[config.mk]
export PLATFORM = ihp-sg13g2
export DESIGN_NAME = gate_test_sequencer
export DESIGN_NICKNAME = d
export VERILOG_FILES = /design/src/rtl/gate_test_sequencer.sv
export SDC_FILE = /design/constraint.sdc
export NUM_CORES = 1
export LEC_CHECK = 0
export BUFFER_PORTS_ARGS = -buffer_cell sg13g2_buf_4
export CORE_MARGIN = 20
export CORE_UTILIZATION = 55
export CTS_CLUSTER_DIAMETER = 30
export DETAILED_ROUTE_END_ITERATION = 7
export GPL_ROUTABILITY_DRIVEN = 0
export HOLD_SLACK_MARGIN = 0.03
export MAX_ROUTING_LAYER = Metal4
export PLACE_DENSITY = 0.77
export SLEW_MARGIN = 40
export SYNTH_ARGS = -nofsm -noshare
export SYNTH_HDL_FRONTEND = slang
export SYNTH_SLANG_ARGS = --single-unit
[constraint.sdc]
create_clock -name clk_i -period 1.2 [get_ports clk_i]
set_clock_uncertainty 0.1 [all_clocks]
set_input_delay 0.06 -clock clk_i [delete_from_list [all_inputs] [get_ports clk_i]]
set_output_delay 0.06 -clock clk_i [all_outputs]
set_load 0.01 [all_outputs]
[src/rtl/gate_test_sequencer.sv]
// Self-test sequencer for two-input gate cells: sweeps {ta,tb} = 00..11, waits a settle time,
// samples ty against a truth table and reports a fail map, error count and pass flag.
module gate_test_sequencer #(
  parameter int unsigned SETTLE_CYCLES = 2,
  parameter logic [3:0]  TRUTH         = 4'b1000
) (
  input  logic       clk_i,
  input  logic       rst_i,
  input  logic       start_i,
  output logic       busy_o,
  output logic       done_o,
  output logic       pass_o,
  output logic       ta_o,
  output logic       tb_o,
  input  logic       ty_i,
  output logic [3:0] fail_vec_o,
  output logic [2:0] err_cnt_o
);

  localparam logic [7:0] SettleCnt = 8'(SETTLE_CYCLES);

  typedef enum logic [2:0] {StIdle, StApply, StSettle, StCheck, StDone} state_e;

  state_e     state_q;
  logic [7:0] cnt_q;
  logic [1:0] idx_q;
  logic       busy_q, done_q, pass_q, ta_q, tb_q;
  logic [3:0] fail_vec_q;
  logic [2:0] err_cnt_q;

  logic       mismatch;
  logic [2:0] err_cnt_d;

  always_comb begin
    mismatch  = ty_i != TRUTH[idx_q];
    err_cnt_d = err_cnt_q + {2'b00, mismatch};
  end

  always_ff @(posedge clk_i) begin
    if (rst_i) begin
      state_q    <= StIdle;
      cnt_q      <= 8'd0;
      idx_q      <= 2'd0;
      busy_q     <= 1'b0;
      done_q     <= 1'b0;
      pass_q     <= 1'b0;
      ta_q       <= 1'b0;
      tb_q       <= 1'b0;
      fail_vec_q <= 4'b0000;
      err_cnt_q  <= 3'd0;
    end else begin
      done_q <= 1'b0;
      unique case (state_q)
        StIdle: begin
          ta_q <= 1'b0;
          tb_q <= 1'b0;
          if (start_i) begin
            fail_vec_q <= 4'b0000;
            err_cnt_q  <= 3'd0;
            pass_q     <= 1'b0;
            idx_q      <= 2'd0;
            busy_q     <= 1'b1;
            state_q    <= StApply;
          end
        end
        StApply: begin
          // Vector lands on ta/tb at the end of APPLY, so ty has SETTLE_CYCLES+1 cycles to settle
          {ta_q, tb_q} <= idx_q;
          cnt_q        <= SettleCnt;
          state_q      <= (SETTLE_CYCLES == 0) ? StCheck : StSettle;
        end
        StSettle: begin
          cnt_q <= cnt_q - 8'd1;
          if (cnt_q == 8'd1) begin
            state_q <= StCheck;
          end
        end
        StCheck: begin
          if (mismatch) begin
            fail_vec_q[idx_q] <= 1'b1;
            err_cnt_q         <= err_cnt_d;
          end
          if (idx_q == 2'd3) begin
            done_q  <= 1'b1;
            pass_q  <= (err_cnt_d == 3'd0);
            state_q <= StDone;
          end else begin
            idx_q   <= idx_q + 2'd1;
            state_q <= StApply;
          end
        end
        StDone: begin
          busy_q  <= 1'b0;
          ta_q    <= 1'b0;
          tb_q    <= 1'b0;
          state_q <= StIdle;
        end
        default: state_q <= StIdle;
      endcase
    end
  end

  assign busy_o     = busy_q;
  assign done_o     = done_q;
  assign pass_o     = pass_q;
  assign ta_o       = ta_q;
  assign tb_o       = tb_q;
  assign fail_vec_o = fail_vec_q;
  assign err_cnt_o  = err_cnt_q;

endmodule

* Word level (Yosys, flattened, before mapping)
Index checks and enable logic that the tools add are counted.
Widths: inputs -> output; s select.
** Operators by class
- $add $sub $neg :: 3
- Order comparisons :: 2
- Equal/unequal tests :: 12
- Mux-type cells :: 26
- Bitwise gates (word level) :: 2
- Reduce and logical (&&, ||, !) cells :: 14
** Operators with widths (number)
- $pmux 8 s2 :: 1
- $mux 3 :: 5
- $pmux 3 s4 :: 1
- $ne 2x2->1 const B :: 5
- $reduce_and 3->1 :: 3
- $eq 8x1->1 const B :: 1
- $mux 4 :: 2
- $pmux 1 s2 :: 4
- $pmux 4 s2 :: 1
- $reduce_bool 2->1 :: 4
- $sub 8x1->8 const B :: 1
- $eq 3x2->1 const B :: 2
- $logic_not 3->1 :: 2
- $mux 1 :: 6
- $pmux 3 s2 :: 1
- $mux 2 :: 2
- $or 4x4->4 :: 1
- $pmux 2 s2 :: 1
- $reduce_and 2->1 :: 2
- $reduce_or 2->1 :: 2
- $add 3x1->3 :: 1
- $eq 3x1->1 const B :: 1
- $eq 3x3->1 const B :: 1
- $lt 2x3->1 const B :: 1
- other kinds (8) :: 8
** Word-level totals
- Flip-flop bits (word level) :: 25
- Output and inout port bits :: 12

* Depth between registers and ports, before layout
Gate-level depths: netlist of the first run.
- Depth after elaboration :: 7
- Depth in mapped cells :: 6
- Gate-level depth less buffers :: 4

* Worst setup path before layout of the first run
OpenSTA, ideal clock, no wires.
- Path kind :: register to register
- Start point :: register idx_q[0]
- End point :: register err_cnt_q[1] (netlist: err_cnt_o[1])
- Setup time :: 138 ps
- Data arrival time :: 791 ps
- Slack :: 170 ps
- Stages on the path, launching flop included :: 5
- Buffers on the path :: 0
- Path through :: dfrbpq_1 nand2_2 xnor2_1 nand4_1 a221oi_1
** On the way
- Longest elaborated chain between the ends :: 6
- Elaborated cells between the ends (all ways) :: 8
** Ends and longest elaborated chain
- start, declared :: RTL line 26 : logic [1:0] idx_q;
- start signal, assigned :: RTL line 88 : idx_q <= idx_q + 2'd1;
- $bmux 1 s2 (*) :: RTL line 35 : mismatch = ty_i != TRUTH[idx_q];
- $mux 1 (implied by the code) (*) :: RTL line 35
- $ne 1x1->1 (*) :: RTL line 35
- $add 3x1->3 :: RTL line 36 : err_cnt_d = err_cnt_q + {2'b00, mismatch};
- $mux 3 :: RTL line 79 : if (mismatch) begin
- $pmux 3 s2 :: RTL line 53 : unique case (state_q)
- end signal, assigned :: RTL line 81 : err_cnt_q <= err_cnt_d;
- end, declared :: RTL line 29 : logic [2:0] err_cnt_q;
Every way passes the cells marked *; elsewhere a longest branch is shown, timed or not. The select of a mux whose other input is x is not followed.
A chain may end at the register's enable or synchronous reset.

* Worst setup path in the final report of the first run
- Start point :: register state_q[0]
- End point :: register err_cnt_q[1] (netlist: err_cnt_o[1])
** On the way
- Longest elaborated chain between the ends :: 3
- Elaborated cells between the ends (all ways) :: 7
** Ends and longest elaborated chain
- start, declared :: RTL line 24 : state_e state_q;
- start signal, assigned :: RTL line 41 : state_q <= StIdle;
- start signal, assigned :: RTL line 63 : state_q <= StApply;
- start signal, assigned :: RTL line 70 : state_q <= (SETTLE_CYCLES == 0) ? StCheck : StSettle;
- $eq 3x2->1 / $logic_not 3->1 (equally long branches) :: RTL line 53
- $ne 2x2->1 (no source line) / $reduce_bool 2->1 (equally long branches)
- $reduce_and 3->1 (no source line)
Parallel ways exist; a longest one is shown, timed or not.

==> results.sh, run 1 <==
export IMPL_status="completed"
export IMPL_drive_gt1_share_pct=16.3
export IMPL_ys_top_cells_by_area="dfrbpq_1, nor2_1, mux2_1"
export IMPL_clkLatencyLatePin_ns=0.21
export IMPL_comb_power_share_pct=12.5
export IMPL_crit_buf_inv=0
export IMPL_setup_viol=0
export IMPL_cpMaxStageDelayCell="dfrbpq_1"
export IMPL_ys_seq_area_share_pct=48.9
export IMPL_cts_buffers=5
export IMPL_routedWlPerCell_um=19.6
export IMPL_dr_total_vias=1162
export IMPL_path_cells="nor2b_2 > and2_1 > nand4_1 > a221oi_1"
export IMPL_synth_cells=148
export IMPL_max_slew_margin_rel_pct=89.6
export IMPL_drv_fanout=0
export IMPL_clk_root_buffer_cell="buf_2"
export IMPL_rsz0062_at_grt="no"
export IMPL_h_tree_depth=2
export IMPL_ctsLongestPathBuffers=2
export IMPL_grt_max_degree=9
export IMPL_p_leak_nw=95.7
export IMPL_cp_top_family="simple AND/OR/NAND/NOR gates"
export IMPL_hpwl_mm=3.12
export IMPL_syn2layout_area_growth_pct=20.6
export IMPL_die_w_um=107
export IMPL_route_final_wire_length_mm=3.99
export IMPL_drt_initial_drc_count=102
export IMPL_synth_seq_cells=25
export IMPL_maxUsedRoutingLayer="Metal4"
export IMPL_wirelength_metal2_mm=2.24
export IMPL_worstPathArrival_ns=1.10
export IMPL_avgSynthCellArea_um2=16.9
export IMPL_p_clk_share_pct=16.1
export IMPL_max_freq_mhz=885
export IMPL_num_tap_cells=0
export IMPL_cts_tree="built"
export IMPL_synth_distinct_cells=31
export IMPL_fillCellCount=207
export IMPL_antenna_found_initial=0
export IMPL_maxSlewViolCount=0
export IMPL_cp_required_ns=1.17
export IMPL_grt_pass1_vias=1140
export IMPL_die_height_um=107
export IMPL_die_area_um2=11500
export IMPL_track_usage_pct=7.31
export IMPL_p_per_area_nw_per_um2=552
export IMPL_drtAntennaViolNets=0
export IMPL_vdd_ir_drop_max_uv=3320
export IMPL_period_needed_ns=1.13
export IMPL_cp_start_kind="register"
export IMPL_crit_type="register to register"
export IMPL_seqPwrFrac_pct=71.5
export IMPL_cts_sinks=25
export IMPL_start_util_pct=57.9
export IMPL_p_sw_mw=0.316
export IMPL_drc=0
export IMPL_grt_ovfl_total=0
export IMPL_io_pin_count=16
export IMPL_min_path_type="register to register"
export IMPL_ys_warn_count=1
export IMPL_first_pass_iters=4
export IMPL_fin_crit_sh_pct=94.2
export IMPL_diodes=0
export IMPL_metal4_length_um=84
export IMPL_grt_pass1_wl_mm=6.61
export IMPL_port_buffers=15
export IMPL_viasPerCell=5.72
export IMPL_finalHoldViolations=0
export IMPL_core_area_um2=4320
export IMPL_path_clk_slew_ns=0.07
export IMPL_metal3_length_mm=1.66
export IMPL_tightest_slew_ns=0.261
export IMPL_tns_ns=0
export IMPL_syn_area_um2=2500
export IMPL_drv_cap=0
export IMPL_num_rows=17
export IMPL_crit_path_end_kind="register"
export IMPL_synth_top_area_share_pct=48.9
export IMPL_synth_top_area_cell="dfrbpq_1"
export IMPL_swShare_pct=19.0
export IMPL_placedCellCount=190
export IMPL_cpPeakStageDelay_ns=0.26
export IMPL_internal_power_mw=1.35
export IMPL_cp_max_fo=6
export IMPL_fin_cells=203
export IMPL_fin_nets=206
[Yosys cell counts]
master,n
nor2b_2,1
nand3b_1,2
xnor2_1,2
or3_1,4
a21oi_1,8
buf_2,1
inv_1,9
a22oi_1,2
nor2_1,15
nand4_1,5
nor4_1,3
or4_1,3
nand2_1,9
and2_1,3
nand3_1,7
buf_8,2
nand2b_2,1
nand2b_1,4
nor2b_1,1
nand2_2,1
or2_1,5
o21ai_1,9
nor3_1,5
nor3_2,1
mux2_1,6
a221oi_1,4
nor4_2,4
dfrbpq_1,25
buf_1,4
tiehi,1
buf_4,1
[cell families after synthesis]
| kind of cell | synth area share [%] |
|---|---|
| and+or+nand+nor | 30.0 |
| DFF | 48.9 |
| AOI/OAI and AO/OA | 9.35 |
| buffers and inverters | 5.95 |
| muxes | 4.35 |
| xor gates and xnor gates | 1.16 |
| other | 0.290 |
[area by class of cell]
type	instances	area (µm²)	share of cell area, %
Inverter	9	49.0	1.62
Tie cell	25	181	6.01
Clock buffer	5	45.4	1.50
Clock inverter	3	16.3	0.541
Multi-Input combinational cell	105	1130	37.5
Timing Repair Buffer	31	367	12.1
Sequential cell	25	1230	40.6
[repair_timing]
action                     in CTS  in global routing
resized for setup               0                  2
setup buffers                   2                  0
setup endpoints to repair       1                  1
pin swaps                       1                  0
hold endpoints to repair        6                  0
hold buffers                    3                  0
gates cloned                    0                  0
[final timing paths]
check | from | end | depth (start not counted) | slack, ns
worst max-delay path | state_q[0]$_SDFFE_PP0P_ | err_cnt_o[1]$_SDFFE_PP0P_ | 4 | 0.07
worst min-delay path | fail_vec_o[0]$_SDFFE_PP0P_ | fail_vec_o[0]$_SDFFE_PP0P_ | 2 | 0.20
worst max register to register | state_q[0]$_SDFFE_PP0P_ | err_cnt_o[1]$_SDFFE_PP0P_ | 4 | 0.07
worst min register to register | fail_vec_o[0]$_SDFFE_PP0P_ | fail_vec_o[0]$_SDFFE_PP0P_ | 2 | 0.20
[registers in the layout (all words and copies together) (netlist names)]
signal	flops
idx_q	2
ta_o	1
done_o	1
busy_o	1
tb_o	1
err_cnt_o	3
pass_o	1
cnt_q	8
state_q	3
fail_vec_o	4
[power groups by stage]
stage          registers [mW]  logic, mW  clock network [mW]
6_report                 1.19      0.208               0.267
5_1_grt                  1.19      0.229               0.314
4_1_cts                  1.19      0.204               0.283
3_5_place_dp             1.21      0.194                   0
3_3_place_gp             1.21      0.190                   0
2_1_floorplan            1.20      0.162                   0
[metal layers]
layer   GRT usage, %  vias up
Metal5             -        -
Metal3          7.87       20
Metal2          13.9      516
Metal4             0        0
Metal1             -      626
[through the flow]
| step | setup WS (ns) | hold WS [ns] | area [µm²] | total power [mW] | util [%] |
|---|---|---|---|---|---|
| final | 0.0701 | 0.196 | 3020 | 1.67 | 69.9 |
| after global routing | 0.00700 | 0.221 | 3020 | 1.73 | 69.9 |
| after CTS | 0.0799 | 0.202 | 3000 | 1.67 | 69.6 |
| after detailed placement | 0.0251 | 0.123 | 2880 | 1.41 | 66.6 |
| after global placement | 0.0688 | 0.125 | 2880 | 1.40 | 66.6 |
| after floorplan | 0.170 | 0.0853 | 2680 | 1.37 | - |
[layout by cell type, fill, tap and decap left out, drive strengths merged]
master / count
tiehi: 25
nand2b: 5
a22oi: 2
dlygate4sd3: 3
a21oi: 8
mux2: 6
nand4: 5
xnor2: 2
inv: 12
nor2b: 2
or4: 3
nand3b: 2
and2: 3
nand2: 10
buf: 33
nand3: 7
a221oi: 4
nor2: 15
or2: 5
dfrbpq: 25
nor4: 7
or3: 4
o21ai: 9
nor3: 6
[worst min-delay path, cell delays in order (launching register included)]
cell and delay (ns):
dfrbpq_1 0.20, a21oi_1 0.04, nor2_1 0.03
Note: power is estimated with default switching activity, not from simulation.
==> run 2: changes to the inputs <==
- PLACE_DENSITY: 0.77 -> 0.86
==> run 2 against run 1 <==
  * Combinational power fell by 4%
  * Fmax fell by 3.6%
  * Via count rose by 1.5%
  * Wire length rose by 2.8%
  * Non-clock buffer count fell by 1
  * Critical path depth rose by 1
  * Global-route usage fell by 0.13 points
  * Register-to-register slack got worse by 0.04 ns
  * Cell count fell by 0.49%
  * Worst setup slack got worse by 0.042 ns
  * Count of clock-buffer cells in the layout did not move
  * Die area did not move
==> results.sh, run 2 (same netlist as run 1, synthesis figures left out) <==
export IMPL_status="completed"
export IMPL_path_cells="nand2_2 > xnor2_1 > buf_1 > mux2_1 > o21ai_1"
export IMPL_setup_ws_ns=0.0279
export IMPL_antenna_found_initial=0
export IMPL_vdd_ir_drop_max_uv=4960
export IMPL_worstHoldStart="fail_vec_o[2]$_SDFFE_PP0P_"
export IMPL_crit_type="register to register"
export IMPL_drv_cap=0
export IMPL_cts_tree="built"
export IMPL_cpPeakStageDelay_ns=0.24
export IMPL_total_power_mw=1.65
export IMPL_worstPathArrival_ns=1.14
export IMPL_port_buffers=15
export IMPL_top_register="cnt_q"
export IMPL_drive_gt1_share_pct=16.3
export IMPL_r2r_end="pass_o$_SDFFE_PP0P_"
export IMPL_viasPerCell=5.84
export IMPL_cpMaxStageDelayCell="dfrbpq_2"
export IMPL_fin_nets=205
export IMPL_start_util_pct=57.9
export IMPL_setup_viol=0
export IMPL_cp_max_fo=6
export IMPL_rrSetupSlack_ns=0.03
export IMPL_hpwl_mm=3.26
export IMPL_cp_top_family="flip-flops"
export IMPL_clkLatencyLatePin_ns=0.20
export IMPL_whs_path_depth=2
export IMPL_max_freq_mhz=853
export IMPL_die_w_um=107
export IMPL_first_pass_iters=4
export IMPL_drtAntennaViolNets=0
export IMPL_cts_buffers=5
export IMPL_route_final_wire_length_mm=4.10
export IMPL_largest_reg_flops=8
export IMPL_diodes=0
export IMPL_fin_crit_sh_pct=97.7
export IMPL_cp_required_ns=1.17
export IMPL_drc=0
export IMPL_min_path_type="register to register"
export IMPL_tightest_slew_ns=0.205
export IMPL_die_area_um2=11500
export IMPL_grt_pass1_vias=1153
export IMPL_grt_ovfl_total=0
export IMPL_max_slew_margin_rel_pct=91.8
export IMPL_num_rows=17
export IMPL_p_leak_nw=101
export IMPL_drv_fanout=0
export IMPL_timing_rr_start="idx_q[1]$_SDFFE_PP0P_"
export IMPL_mostFrequentLayoutCells="tiehi, dfrbpq_1, nor2_1, buf_4, inv_1"
export IMPL_reg2reg_depth=5
export IMPL_fillCellCount=199
export IMPL_num_tap_cells=0
export IMPL_routedWlPerCell_um=20.3
export IMPL_period_needed_ns=1.17
export IMPL_ctsLongestPathBuffers=2
export IMPL_cp_depth=5
export IMPL_drt_initial_drc_count=92
export IMPL_maxSlewViolCount=0
export IMPL_dr_total_vias=1180
export IMPL_crit_buf_inv=1
export IMPL_syn2layout_area_growth_pct=19.9
export IMPL_cp_start_kind="register"
export IMPL_crit_path_end_kind="register"
export IMPL_min_to="fail_vec_o[2]$_SDFFE_PP0P_"
export IMPL_clk_root_buffer_cell="buf_2"
export IMPL_placedCellCount=189
export IMPL_h_tree_depth=2
export IMPL_post_place_ws_ns=0.0446
export IMPL_grt_max_degree=9
export IMPL_fin_cells=202
export IMPL_track_usage_pct=7.18
export IMPL_grt_pass1_wl_mm=6.57
export IMPL_final_common_cell="tiehi"
export IMPL_tns_ns=0
export IMPL_path_clk_slew_ns=0.07
export IMPL_p_per_area_nw_per_um2=551
export IMPL_core_area_um2=4320
export IMPL_cts_sinks=25
export IMPL_finalHoldViolations=0
export IMPL_io_pin_count=16
export IMPL_die_height_um=107
-- run 2: cell count changes in the layout (fill, tap and decap cells not counted) --
cell / before / now
dfrbpq_1: 24 / 22
dfrbpq_2: 1 / 3
nor4_1: 2 / 3
buf_2: 8 / 7
nor4_2: 5 / 4
-- run 2: worst max path at each step --
stage                                startpoint                         to
after global routing      idx_q[0]$_SDFFE_PP0P_        pass_o$_SDFFE_PP0P_
after CTS                 idx_q[0]$_SDFFE_PP0P_  err_cnt_o[1]$_SDFFE_PP0P_
after detailed placement  idx_q[0]$_SDFFE_PP0P_  err_cnt_o[1]$_SDFFE_PP0P_
after floorplan           idx_q[0]$_SDFFE_PP0P_  err_cnt_o[1]$_SDFFE_PP0P_
final                     idx_q[1]$_SDFFE_PP0P_        pass_o$_SDFFE_PP0P_
after global placement    idx_q[0]$_SDFFE_PP0P_  err_cnt_o[1]$_SDFFE_PP0P_
-- run 2: area by class of cell --
cell class                 count  area, µm²  area share [%]
sequential                    25       1230            41.0
multi-input combinational    105       1120            37.4
timing repair buffer          30        357            11.9
tie                           25        181            6.05
inverter                       9       49.0            1.63
clock buffer                   5       45.4            1.51
clock inverter                 3       16.3           0.544
-- run 2: metrics by stage --
step | utilization (%) | hold WS [ns] | instance area [µm²]
final | 69.5 | 0.205 | 3000
after global placement | 66.4 | 0.120 | 2870
after detailed placement | 66.4 | 0.123 | 2870
after CTS | 69.0 | 0.204 | 2980
after global routing | 69.5 | 0.233 | 3000
after floorplan | - | 0.0853 | 2680
-- run 2: power by group --
part	internal (mW)	switching, mW	total (mW)
clock network	0.0912	0.166	0.258
logic	0.0900	0.110	0.200
registers	1.17	0.0284	1.20
total	1.35	0.305	1.65
-- run 2: per-layer routing --
layer / track usage, % / wire (µm) / vias to the layer above
Metal4: 0 / 280 / 0
Metal3: 7.22 / 1630 / 46
Metal5: - / 0 / -
Metal1: - / - / 623
Metal2: 14.3 / 2190 / 511
-- run 2: repair_timing --
item	CTS	global route
hold buffers	3	0
endpoints found under the setup margin	0	5
endpoints found under the hold margin	5	0
setup buffers	0	2
resized for setup	0	4
-- run 2: worst reg2reg max path, stage by stage, from the launching register on --
cell and delay, ns:
dfrbpq_2 0.24, nand2_2 0.10, xnor2_1 0.21, buf_1 0.14, mux2_1 0.16, o21ai_1 0.09
==> run 3: changes to the inputs <==
- RECOVER_POWER: not set -> 100
==> run 3 against run 2 <==
  * Sequential power barely moved
  * Largest power group unchanged
  * Utilization fell by 0.84 points
  * Via count is 0.68% higher
  * Register-to-register slack barely moved
  * Worst setup slack worse by 0.0021 ns
  * Count of clock-buffer cells in the layout did not move
  * Cell area is 1.2% lower
==> results.sh, run 3 (same netlist as run 1, synthesis figures left out) <==
export IMPL_cp_max_fo=6
export IMPL_drt_initial_drc_count=82
export IMPL_seqPwrFrac_pct=72.2
export IMPL_comb_power_share_pct=11.9
export IMPL_setup_ws_ns=0.0258
export IMPL_core_area_um2=4320
export IMPL_track_usage_pct=7.18
export IMPL_clk_root_buffer_cell="buf_2"
export IMPL_post_place_ws_ns=0.0446
export IMPL_grt_pass1_vias=1153
export IMPL_min_path_type="register to register"
export IMPL_cp_start_kind="register"
export IMPL_crit_path_end_kind="register"
export IMPL_drive_gt1_share_pct=10.4
export IMPL_num_tap_cells=0
export IMPL_io_pin_count=16
export IMPL_cp_depth=5
export IMPL_viasPerCell=5.88
export IMPL_cpMaxStageDelayCell="dfrbpq_2"
export IMPL_crit_buf_inv=1
export IMPL_route_final_wire_length_mm=4.16
export IMPL_port_buffers=15
export IMPL_fin_nets=205
export IMPL_whs_path_depth=2
export IMPL_die_w_um=107
export IMPL_p_clk_share_pct=15.8
export IMPL_worstPathArrival_ns=1.15
export IMPL_die_height_um=107
export IMPL_drc=0
export IMPL_first_pass_iters=4
export IMPL_syn2layout_area_growth_pct=18.5
export IMPL_cpPeakStageDelay_ns=0.24
export IMPL_status="completed"
export IMPL_swShare_pct=18.7
export IMPL_path_clk_slew_ns=0.07
export IMPL_cts_tree="built"
export IMPL_largest_reg_flops=8
export IMPL_placedCellCount=189
export IMPL_finalHoldViolations=0
export IMPL_drv_fanout=0
export IMPL_fin_crit_sh_pct=97.9
export IMPL_p_per_area_nw_per_um2=558
export IMPL_period_needed_ns=1.17
export IMPL_tightest_slew_ns=0.206
export IMPL_setup_viol=0
export IMPL_top_register="cnt_q"
export IMPL_total_power_mw=1.65
export IMPL_internal_power_mw=1.35
export IMPL_p_sw_mw=0.309
export IMPL_cp_required_ns=1.18
export IMPL_num_rows=17
export IMPL_dr_total_vias=1188
export IMPL_path_cells="nand2_2 > xnor2_1 > buf_1 > mux2_1 > o21ai_1"
export IMPL_max_slew_margin_rel_pct=91.8
export IMPL_drtAntennaViolNets=0
export IMPL_die_area_um2=11500
export IMPL_diodes=0
export IMPL_cts_buffers=5
export IMPL_drv_cap=0
export IMPL_clkLatencyLatePin_ns=0.20
export IMPL_vdd_ir_drop_max_uv=4960
export IMPL_antenna_found_initial=0
export IMPL_h_tree_depth=2
export IMPL_grt_pass1_wl_mm=6.57
export IMPL_crit_type="register to register"
export IMPL_grt_ovfl_total=0
export IMPL_fillCellCount=202
export IMPL_start_util_pct=57.9
export IMPL_p_leak_nw=100
export IMPL_reg2reg_depth=5
export IMPL_final_common_cell="tiehi"
export IMPL_maxSlewViolCount=0
export IMPL_max_freq_mhz=852
export IMPL_cp_top_family="flip-flops"
export IMPL_hpwl_mm=3.26
export IMPL_fin_cells=202
export IMPL_grt_max_degree=9
export IMPL_routedWlPerCell_um=20.6
export IMPL_ctsLongestPathBuffers=2
export IMPL_cts_sinks=25
export IMPL_mostFrequentLayoutCells="tiehi, dfrbpq_1, nor2_1, buf_1, inv_1"
[run 3: changes by cell type in the layout (fill, tap and decap cells not counted), sizes merged]
cell and delta:
buf -7, dlygate4sd2 +7
[run 3: final timing paths]
path	from	end	slack, ns
max	idx_q[0]$_SDFFE_PP0P_	pass_o$_SDFFE_PP0P_	0.03
max reg2reg	idx_q[0]$_SDFFE_PP0P_	pass_o$_SDFFE_PP0P_	0.03
min	fail_vec_o[2]$_SDFFE_PP0P_	fail_vec_o[2]$_SDFFE_PP0P_	0.20
min reg2reg	fail_vec_o[2]$_SDFFE_PP0P_	fail_vec_o[2]$_SDFFE_PP0P_	0.20
[run 3: cell type report]
type	instances	area (µm²)	share of cell area (%)
multi-input cells	105	1120	37.8
repair buffers	30	321	10.8
clock buffers	5	45.4	1.53
clock inverters	3	16.3	0.551
inverters	9	49.0	1.65
flip-flops and latches	25	1230	41.5
tie cells	25	181	6.12
[run 3: repair_timing]
| action | 4_1_cts | 5_1_grt |
|---|---|---|
| endpoints found under the hold margin | 5 | 0 |
| setup endpoints to repair | 0 | 5 |
| setup buffers | 0 | 2 |
| hold buffers | 3 | 0 |
| resized for setup | 0 | 4 |
[run 3: routing by layer]
metal	vias to the layer above	track usage [%]	wire [µm]
Metal5	-	-	0
Metal4	0	0	196
Metal3	41	7.22	1650
Metal2	523	14.3	2300
Metal1	624	-	-
[run 3: power groups by stage]
stage / Combinational, mW / Clock (mW) / Sequential [mW]
after global routing: 0.218 / 0.302 / 1.19
after global placement: 0.184 / 0 / 1.21
after floorplan: 0.162 / 0 / 1.20
final: 0.197 / 0.262 / 1.20
after CTS: 0.197 / 0.269 / 1.19
after detailed placement: 0.189 / 0 / 1.22
[run 3: worst reg2reg max path, stage delays in order (launching register included)]
cell and delay [ns]:
dfrbpq_2 0.24, nand2_2 0.10, xnor2_1 0.21, buf_1 0.14, mux2_1 0.16, o21ai_1 0.09
[run 3: through the flow]
step / instance area, µm² / util, % / setup TNS, ns / hold slack (ns)
2_1_floorplan: 2680 / - / 0 / 0.0853
3_5_place_dp: 2870 / 66.4 / 0 / 0.123
5_1_grt: 2960 / 68.7 / -0.0307 / 0.229
6_report: 2960 / 68.7 / 0 / 0.198
4_1_cts: 2980 / 69.0 / 0 / 0.204
3_3_place_gp: 2870 / 66.4 / 0 / 0.120
